## src/rtl/image_pkg.sv

```systemverilog
// Shared constants, pixel types and the luma helper for the image streaming path.
package image_pkg;

  localparam int ADDR_W = 17;
  localparam int DATA_W = 24;
  localparam int IMG_W  = 320;
  localparam int IMG_H  = 240;

  localparam int LUMA_R = 77;
  localparam int LUMA_G = 150;
  localparam int LUMA_B = 29;

  typedef struct packed {
    logic [7:0] r;
    logic [7:0] g;
    logic [7:0] b;
  } rgb_t;

  typedef enum logic [1:0] {
    IDLE,
    ISSUE,
    DRAIN,
    DONE
  } stream_state_t;

  // Coefficients sum to 256, so the 16-bit accumulator cannot overflow.
  function automatic logic [7:0] rgb_to_gray(input rgb_t px);
    logic [15:0] w_acc;
    w_acc = 16'(LUMA_R) * {8'd0, px.r}
          + 16'(LUMA_G) * {8'd0, px.g}
          + 16'(LUMA_B) * {8'd0, px.b};
    return w_acc[15:8];
  endfunction

endpackage

```

## src/rtl/pixel_fifo.sv

```systemverilog
// Small synchronous FIFO with a combinational head, used to absorb ROM read latency
// and downstream backpressure.
module pixel_fifo #(
  parameter int DEPTH = 4,
  parameter int WIDTH = 25,
  localparam int CNT_W = $clog2(DEPTH + 1)
) (
  input  logic             clk,
  input  logic             rst_n,
  input  logic             i_push,
  input  logic [WIDTH-1:0] i_wdata,
  input  logic             i_pop,
  output logic [WIDTH-1:0] o_rdata,
  output logic [CNT_W-1:0] o_count,
  output logic             o_empty,
  output logic             o_full
);
  import image_pkg::*;

  localparam int PTR_W = (DEPTH > 1) ? $clog2(DEPTH) : 1;

  logic [WIDTH-1:0] r_mem [DEPTH];
  logic [PTR_W-1:0] r_wr_ptr;
  logic [PTR_W-1:0] r_rd_ptr;
  logic [CNT_W-1:0] r_count;
  logic             w_do_push;
  logic             w_do_pop;

  function automatic logic [PTR_W-1:0] ptr_inc(input logic [PTR_W-1:0] p);
    return (p == PTR_W'(DEPTH - 1)) ? '0 : p + PTR_W'(1);
  endfunction

  assign o_empty   = (r_count == '0);
  assign o_full    = (r_count == CNT_W'(DEPTH));
  assign o_count   = r_count;
  assign w_do_pop  = i_pop && !o_empty;
  assign w_do_push = i_push && !o_full;

  // Head is read combinationally so a beat is presented the cycle after it is written.
  assign o_rdata = r_mem[r_rd_ptr];

  always_ff @(posedge clk) begin
    if (w_do_push) begin
      r_mem[r_wr_ptr] <= i_wdata;
    end
  end

  always_ff @(posedge clk or negedge rst_n) begin
    if (!rst_n) begin
      r_wr_ptr <= '0;
      r_rd_ptr <= '0;
      r_count  <= '0;
    end else begin
      if (w_do_push) begin
        r_wr_ptr <= ptr_inc(r_wr_ptr);
      end
      if (w_do_pop) begin
        r_rd_ptr <= ptr_inc(r_rd_ptr);
      end
      case ({w_do_push, w_do_pop})
        2'b10:   r_count <= r_count + CNT_W'(1);
        2'b01:   r_count <= r_count - CNT_W'(1);
        default: r_count <= r_count;
      endcase
    end
  end

endmodule

```

## src/rtl/image_pixel_streamer.sv

```systemverilog
// Walks one frame of the image ROM in raster order and presents the pixels as a
// valid/ready stream with luma and end-of-frame marker.
module image_pixel_streamer #(
  parameter int ADDR_W       = image_pkg::ADDR_W,
  parameter int DATA_W       = image_pkg::DATA_W,
  parameter int NUM_PIXELS   = 76800,
  parameter int BASE_ADDR    = 0,
  parameter int READ_LATENCY = 1,
  parameter int FIFO_DEPTH   = 4
) (
  input  logic              clk,
  input  logic              rst_n,
  input  logic              i_start,
  output logic              o_busy,
  output logic              o_done,
  output logic              o_rom_rden,
  output logic [ADDR_W-1:0] o_rom_addr,
  input  logic [DATA_W-1:0] i_rom_q,
  output logic              o_pix_valid,
  input  logic              i_pix_ready,
  output logic [DATA_W-1:0] o_pix_data,
  output logic [7:0]        o_pix_gray,
  output logic              o_pix_last
);
  import image_pkg::*;

  localparam int CNT_W  = $clog2(NUM_PIXELS + 1);
  localparam int FCNT_W = $clog2(FIFO_DEPTH + 1);
  localparam int INF_W  = $clog2(READ_LATENCY + 1);

  stream_state_t            r_state;
  stream_state_t            w_state_next;
  logic [ADDR_W-1:0]        r_addr;
  logic [CNT_W-1:0]         r_issue_cnt;
  logic [READ_LATENCY-1:0]  r_pipe_vld;
  logic [READ_LATENCY-1:0]  r_pipe_last;
  logic [INF_W-1:0]         w_inflight;
  logic                     w_issue;
  logic                     w_issue_last;
  logic                     w_load;
  logic                     w_credit;
  logic                     w_push;
  logic                     w_pop;
  logic [DATA_W:0]          w_head;
  logic [FCNT_W-1:0]        w_fifo_count;
  logic                     w_fifo_empty;
  logic                     w_fifo_full;
  rgb_t                     w_head_rgb;

  always_comb begin
    w_inflight = '0;
    for (int i = 0; i < READ_LATENCY; i++) begin
      w_inflight = w_inflight + INF_W'(r_pipe_vld[i]);
    end
  end

  // Reads already launched plus buffered beats must fit in the FIFO, so a push never overflows.
  assign w_credit     = (32'(w_inflight) + 32'(w_fifo_count)) < 32'(FIFO_DEPTH);
  assign w_issue_last = (r_issue_cnt == CNT_W'(NUM_PIXELS - 1));

  always_comb begin
    w_state_next = r_state;
    w_issue      = 1'b0;
    w_load       = 1'b0;
    case (r_state)
      IDLE: begin
        if (i_start) begin
          w_state_next = ISSUE;
          w_load       = 1'b1;
        end
      end
      ISSUE: begin
        if (w_credit) begin
          w_issue = 1'b1;
          if (w_issue_last) begin
            w_state_next = DRAIN;
          end
        end
      end
      DRAIN: begin
        // Leaving on the pop of the final beat makes done follow acceptance by one cycle.
        if ((w_inflight == '0) &&
            (w_fifo_empty || ((w_fifo_count == FCNT_W'(1)) && w_pop))) begin
          w_state_next = DONE;
        end
      end
      DONE:    w_state_next = IDLE;
      default: w_state_next = IDLE;
    endcase
  end

  always_ff @(posedge clk or negedge rst_n) begin
    if (!rst_n) begin
      r_state     <= IDLE;
      r_addr      <= ADDR_W'(BASE_ADDR);
      r_issue_cnt <= '0;
      r_pipe_vld  <= '0;
      r_pipe_last <= '0;
    end else begin
      r_state <= w_state_next;
      if (w_load) begin
        r_addr      <= ADDR_W'(BASE_ADDR);
        r_issue_cnt <= '0;
      end else if (w_issue) begin
        r_issue_cnt <= r_issue_cnt + CNT_W'(1);
        if (!w_issue_last) begin
          r_addr <= r_addr + ADDR_W'(1);
        end
      end
      r_pipe_vld[0]  <= w_issue;
      r_pipe_last[0] <= w_issue && w_issue_last;
      for (int i = 1; i < READ_LATENCY; i++) begin
        r_pipe_vld[i]  <= r_pipe_vld[i-1];
        r_pipe_last[i] <= r_pipe_last[i-1];
      end
    end
  end

  assign w_push = r_pipe_vld[READ_LATENCY-1];
  assign w_pop  = o_pix_valid && i_pix_ready;

  pixel_fifo #(
    .DEPTH (FIFO_DEPTH),
    .WIDTH (DATA_W + 1)
  ) u_fifo (
    .clk     (clk),
    .rst_n   (rst_n),
    .i_push  (w_push),
    .i_wdata ({r_pipe_last[READ_LATENCY-1], i_rom_q}),
    .i_pop   (w_pop),
    .o_rdata (w_head),
    .o_count (w_fifo_count),
    .o_empty (w_fifo_empty),
    .o_full  (w_fifo_full)
  );

  assert property (@(posedge clk) disable iff (!rst_n) !(w_push && w_fifo_full));

  assign o_busy      = (r_state == ISSUE) || (r_state == DRAIN);
  assign o_done      = (r_state == DONE);
  assign o_rom_rden  = w_issue;
  assign o_rom_addr  = r_addr;
  assign o_pix_valid = !w_fifo_empty;
  assign o_pix_data  = w_fifo_empty ? '0 : w_head[DATA_W-1:0];
  assign o_pix_last  = !w_fifo_empty && w_head[DATA_W];
  assign w_head_rgb  = rgb_t'(o_pix_data[23:0]);
  assign o_pix_gray  = rgb_to_gray(w_head_rgb);

endmodule

```

## config.mk

```make
export PLATFORM = asap7
export DESIGN_NAME = image_pixel_streamer
export DESIGN_NICKNAME = d
export VERILOG_FILES = /design/src/rtl/image_pkg.sv /design/src/rtl/pixel_fifo.sv /design/src/rtl/image_pixel_streamer.sv
export SDC_FILE = /design/constraint.sdc
export NUM_CORES = 1
export LEC_CHECK = 0
export BUFFER_PORTS_ARGS = -buffer_cell BUFx2_ASAP7_75t_R
export CAP_MARGIN = 20
export CORE_MARGIN = 3
export CORE_UTILIZATION = 50
export CORNER = BC
export CTS_CLUSTER_SIZE = 12
export DETAILED_ROUTE_END_ITERATION = 7
export MAX_ROUTING_LAYER = M5
export PLACE_DENSITY = 0.79
export RECOVER_POWER = 100
export REMOVE_ABC_BUFFERS = 1
export SLEW_MARGIN = 0
export SYNTH_ARGS = -nofsm -noshare
export SYNTH_HDL_FRONTEND = slang
export SYNTH_SLANG_ARGS = --single-unit
```

## constraint.sdc

```tcl
# times in ps, capacitances in fF
create_clock -name clk -period 1385 [get_ports clk]
set_input_delay 69.25 -clock clk [delete_from_list [all_inputs] [get_ports clk]]
set_output_delay 69.25 -clock clk [all_outputs]
set_load 5 [all_outputs]
```

---- Yosys cells after proc, flatten, opt, wreduce, memory -nomap -nowiden ----
Memory sizes are Yosys's and may differ from the RTL's.
Index checks and enable logic that the tools add are counted.
storage, ports and cells
  output and inout port bits .............. 54
  register bits ........................... 45
  bits of input ports ..................... 28
  memories kept ........................... 1
  bits in read-only memories .............. 0
  latch bits .............................. 0
  memory bits (writable) .................. 100
  logic and storage cells ................. 75
cells by class
  multiplexer cells ....................... 20
  multiply operators ...................... 3
  bitwise gates (word level) .............. 1
  reduce and logical (&&, ||, !) cells .... 17
  div/mod/pow operators ................... 0
  eq/ne operators ......................... 15
  shift-type cells ........................ 0
  order comparisons ....................... 1
  $add $sub $neg .......................... 9
memories
  name          words  bits a word  read ports  clocked after Yosys merged registers in  write ports  line              source
  u_fifo.r_mem  4      25           1           0                                        1            pixel_fifo.sv:22  logic [WIDTH-1:0] r_mem [DEPTH];
operator list
  kind                                                                  count
  17-bit 2-to-1 mux                                                     5
  17-bit by 1-bit adder with 17-bit output, second input constant       2
  7-bit by 8-bit multiplier with 15-bit output, first input constant    2
  24-bit 2-to-1 mux                                                     1
  17-bit == test, second input constant                                 1
  15-bit by 16-bit adder with 16-bit output                             1
  16-bit by 13-bit adder with 16-bit output                             1
  5-bit by 8-bit multiplier with 13-bit output, first input constant    1
  2-bit 2-to-1 mux                                                      6
  2-bit == test, second input constant                                  5
  2-bit inequality test, second input constant                          4
  2-bit case mux with 4 select lines                                    1
  1-bit logical AND                                                     7
  1-bit 2-to-1 mux                                                      6
  3-bit case mux with 2 select lines                                    1
  1-bit by 3-bit adder with 4-bit output                                1
  2-bit by 1-bit adder with 2-bit output, second input constant         2
  2-bit by 1-bit == test with 1-bit output, second input constant       2
  4-bit by 3-bit < comparator with 1-bit output, second input constant  1
  4-bit AND reduction                                                   1
  2-bit nonzero test                                                    2
  3-bit by 1-bit adder with 3-bit output, second input constant         1
  3-bit by 1-bit == test with 1-bit output, second input constant       1
  3-bit == test, second input constant                                  1
  other kinds (8)                                                       10

---- Logic depth before layout (Yosys ltp) ----
  word-level depth ........................ 8
  mapped depth ............................ 34
  depth with buffers taken out ............ 31

---- Hierarchy ----
A second synthesis with hierarchy kept.
second synthesis, totals
  cell total of the unflattened synthesis .. 1281
  area total of the unflattened synthesis .. 158.601 µm²
by module, submodules not included
  module                cells an instance  area an instance (µm²)  seq. area each (µm²)  times used
  image_pixel_streamer  717                86.882                  14.405                1
  pixel_fifo            564                71.719                  31.814                1

---- Worst setup path before layout ----
Ideal clock, no wire load.
  path kind ............................... register to output
  from .................................... register u_fifo.r_rd_ptr[0]
  to ...................................... output o_pix_gray[7]
  path slack .............................. 525.1 ps
  required time ........................... 1315.8 ps
  arrival ................................. 790.6 ps
  path buffers ............................ 2
  stages on the path, launching flop included .. 33
  cells stage by stage .................... DFFASRHQNx1 > INVx1 > BUFx3 > OA211x2 > AO21x1 > BUFx3 > AND2x2 > FAx1 > XNOR2x2 > XOR2x2 > INVx1 > FAx1 > XNOR2x2 > XNOR2x2 > FAx1 > XOR2x2 > FAx1 > INVx1 > FAx1 > OA22x2 > OA221x2 > OA31x2 > AO21x1 > INVx1 > FAx1 > OA21x2 > MAJx2 > MAJx2 > MAJx2 > INVx1 > MAJx2 > MAJx2 > OR3x1
between the ends
  word-level cells in the longest chain between the ends .. 5
  elaborated cells between the ends (all ways) .. 7
  those cells by class .................... add/sub (2); mul (3); mux (1); memory (1)
RTL lines
  what                                          line                         source
  start: declaration                            pixel_fifo.sv:24             logic [PTR_W-1:0] r_rd_ptr;
  start signal: assignment                      pixel_fifo.sv:58             r_rd_ptr <= ptr_inc(r_rd_ptr);
  memory read 4 x 25 bit                        n/a
  24-bit 2-to-1 mux                             image_pixel_streamer.sv:144  assign o_pix_data = w_fifo_empty ? '0 : w_head[DATA_W-1:0];
  named net o_pix_data[12]                      image_pixel_streamer.sv:21   output logic [DATA_W-1:0] o_pix_data,
  7-bit by 8-bit multiplier with 15-bit output  image_pkg.sv:30              + 16'(LUMA_G) * {8'd0, px.g}
  15-bit by 16-bit adder with 16-bit output     image_pkg.sv:30
  16-bit by 13-bit adder with 16-bit output     image_pkg.sv:31              + 16'(LUMA_B) * {8'd0, px.b};
  end: declaration                              image_pixel_streamer.sv:22   output logic [7:0] o_pix_gray,
The timed path passes the listed nets, and every way through them passes these cells.

---- Worst setup path after layout ----
  from .................................... register u_fifo.r_rd_ptr[0]
  to ...................................... output o_pix_gray[7]
between the ends
  word-level cells in the longest chain between the ends .. 5
  elaborated cells between the ends (all ways) .. 7
  those cells by class .................... add/sub (2); mul (3); mux (1); memory (1)
RTL lines
  what                                                             line
  memory read 4 x 25 bit (*)                                       n/a
  24-bit 2-to-1 mux (*)                                            image_pixel_streamer.sv:144
  7-bit by 8-bit multiplier with 15-bit output (on tied branches)  image_pkg.sv:29, image_pkg.sv:30
  15-bit by 16-bit adder with 16-bit output                        image_pkg.sv:30
  16-bit by 13-bit adder with 16-bit output (*)                    image_pkg.sv:31
Mark *: on every way between the ends. The rest lies on a longest branch, timed or not.

==> results.ini <==
[status]
run_status = complete, no violations

[setup_path]
worstSetupEndpointType = output pin
path_common_cell = INVx1
critical-path-top-delay-family = adder cells
worstReg2RegStart = u_fifo.o_count[1]
cp_slowest_cell = DFFASRHQNx1
worstSetupStartpointType = register
critical_path.n_buffers_inverters = 10
crit_arrival_ps = 1070
worst_setup_path_type = register to output pin
crit_required_ps = 1316
timing.critical_path.fanout_max = 32
critPathMaxStageDelay_ps = 116
worstSetupStartpoint = u_fifo.r_rd_ptr[0]

[floorplanning]
ios = 82
starting_density_pct = 51.0
dieArea_um2 = 544
core.rowCount = 63
core_area_um2 = 294
die_width_um = 23.3
die_h_um = 23.3

[timing]
rsz_0062_raised_after_global_routing = false
maxSlewHeadroom_pct = 42.2
max_slew.worst_pin.slew_ps = 185
min_period_over_period_pct = 82.3
fmax_mhz = 878
period_minus_slack_ps = 1140
final_max_slew_viol_count = 0
finalHoldViolCount = 0
timing.final.ws_setup_ps = 245
aggregate_negative_setup_slack_ps = 0
clock-skew-final_ps = 3.80
timing.final.setup_violations = 0

[drt]
antenna_violating_nets_left = 0
detail_route.wirelength.m2_um = 990
post_drt_wl_per_cell_um = 1.91
routed_wirelength_mm = 2.67
routed-wl-m3_mm = 1.30
drt-vias-per-instance = 6.77
drt_iter0_drc = 222
drt_first_pass_iters = 4
route.m4.wl_um = 285
detailroute.via_count = 9499
detail_route.drc_violations = 0

[clocking]
clkTransAtPathRegs_ps = 14
clock_sinks = 145
clkLatencyLatePin_ps = 62
clockRootBuffer = BUFx4
htree_num_levels = 4
cts_tree = built
post-cts-setup-buffers = 0
cts.repair.resized = 0
clk_path_buf_depth = 2
cts_inserted_buffers = 17
holdBufCountCts = 0

[grt]
grt_first_pass_wirelength_mm = 4.34
grt_max_degree = 60
grt_overflow = 0
grt_pass1_vias = 8993
grt_util_all_layers_pct = 7.78

[final_layout]
layout.cells.most_common_list = INVx1 (145), NOR2x1 (127), AO21x1 (126), DFFHQNx1 (100), BUFx2 (87)
post_route_cells_drive_above_1_share_pct = 32.9
nets = 1344
finalCoreUtilization_pct = 55.7
final_design_area_no_fill_um2 = 164
area_growth_syn_to_layout_pct = 9.11
layout_commonest_cell = INVx1
n_antenna_cell = 0

[placed_design]
gp_congestion = 0.578
postPlaceCellArea_um2 = 157
dpl.hpwl_mm = 2.06
worst_slack_at_placement_ps = 315
io_buffer_count = 81

[synth]
async_flop_share_pct = 31.0
ys_ff_latch = 145
synthDistinctLibCells = 47
syn-cell-area_um2 = 150
postSynthAreaPerCell_um2 = 0.128
synth_top_area_share_pct = 19.4
synth.top_cells.by_area = DFFHQNx1 (19%), DFFASRHQNx1 (11%), NOR2x1 (7.4%)
netlist_instances = 1175
main_flop_type_after_synthesis = DFFHQNx1
synth-seq-area-share_pct = 30.8
yosys.area.top_type = DFFHQNx1
number_of_warnings_issued_by_yosys = 1

[min_path]
worst_hold_startpoint = i_rom_q[4]
holdCritPathClass = primary input to register

[job]
max_cap_viols = 0

## cell usage after synthesis, types with 3 or more instances
| master | count |
|---|---|
| AND3x1 | 44 |
| OA21x2 | 27 |
| DFFHQNx1 | 100 |
| AND2x2 | 77 |
| BUFx6f | 4 |
| NAND2x1 | 66 |
| AO21x1 | 126 |
| OA31x2 | 3 |
| OR2x2 | 35 |
| XNOR2x1 | 5 |
| OR4x1 | 7 |
| OA211x2 | 36 |
| AOI211x1 | 8 |
| AO22x1 | 3 |
| XNOR2x2 | 64 |
| BUFx2 | 49 |
| AO221x1 | 5 |
| MAJx2 | 13 |
| OAI21x1 | 22 |
| OR3x1 | 32 |
| INVx1 | 144 |
| AO211x2 | 9 |
| FAx1 | 52 |
| BUFx3 | 5 |
| NOR2x1 | 127 |
| AOI21x1 | 9 |
| DFFASRHQNx1 | 45 |
| XOR2x2 | 27 |
| AO32x1 | 3 |
| OA22x2 | 4 |
## registers in the layout, indices dropped and copies added (netlist names)
register         cells
o_rom_addr          17
r_issue_cnt         17
r_pipe_last          1
r_pipe_vld           1
r_state              2
u_fifo.o_count       3
u_fifo.r_mem       100
u_fifo.r_rd_ptr      2
u_fifo.r_wr_ptr      2
## final timing paths
kind | slack (ps) | endpoint | cells after the start
worst max-delay path | 245 | o_pix_gray[7] | 30
worst min-delay path | 23 | u_fifo.r_mem[2][4] | 2
worst max register to register | 976 | r_issue_cnt[16] | 13
worst min register to register | 47 | u_fifo.r_mem[3][24] | 2
max in group asynchronous | 1316 | r_issue_cnt[8] | 1
min in group asynchronous | 28 | o_rom_addr[15] | 1
## cell families after synthesis
logic type	count (synthesis)	share of synthesized area [%]
flip-flops	145	30.8
buffers and inverters	206	7.61
other	1	0.0292
XOR/XNOR	96	10.3
AND/OR/NAND/NOR	403	24.0
AO/OA/AOI/OAI	259	19.0
adder cells (fa/ha/maj)	65	8.21
## layout make-up
cell class	count	area [µm²]
Clock inverter	6	0.729
Inverter	146	6.43
Sequential cell	145	46.2
Multi-Input combinational cell	823	92.2
Timing Repair Buffer	86	6.28
Clock buffer	26	6.17
Fill cell	1458	130
Tie cell	45	1.97
Tap cell	126	3.67
## worst reg2reg max path: stages (launching register included)
cell and delay (ps):
DFFASRHQNx1 62, OR3x2 23, NAND2x1 8, OR3x1 28, OR3x1 32, OR3x1 33, OR3x1 34, OR3x1 32
OR2x2 24, OR3x1 30, OR3x1 29, OR2x2 21, XOR2x2 25, AND2x4 13
## stage by stage
step | hold WS (ps) | cells
CTS | 22.0 | 1403
finish | 22.6 | 1403
global placement | 46.3 | 1371
global route | 20.2 | 1403
detailed placement | 46.2 | 1371
floorplan | 44.9 | 1159
## layer usage
metal	share of wire, %	GRT usage [%]	up-vias
M7	0	-	-
M6	0	-	0
M5	3.7	1.68	0
M4	11	2.67	52
M3	49	12.0	390
M2	37	12.8	5238
M1	-	-	3819
Power is not shown: default switching activity piles up to over one toggle a cycle in this logic, so the estimate is an artifact.
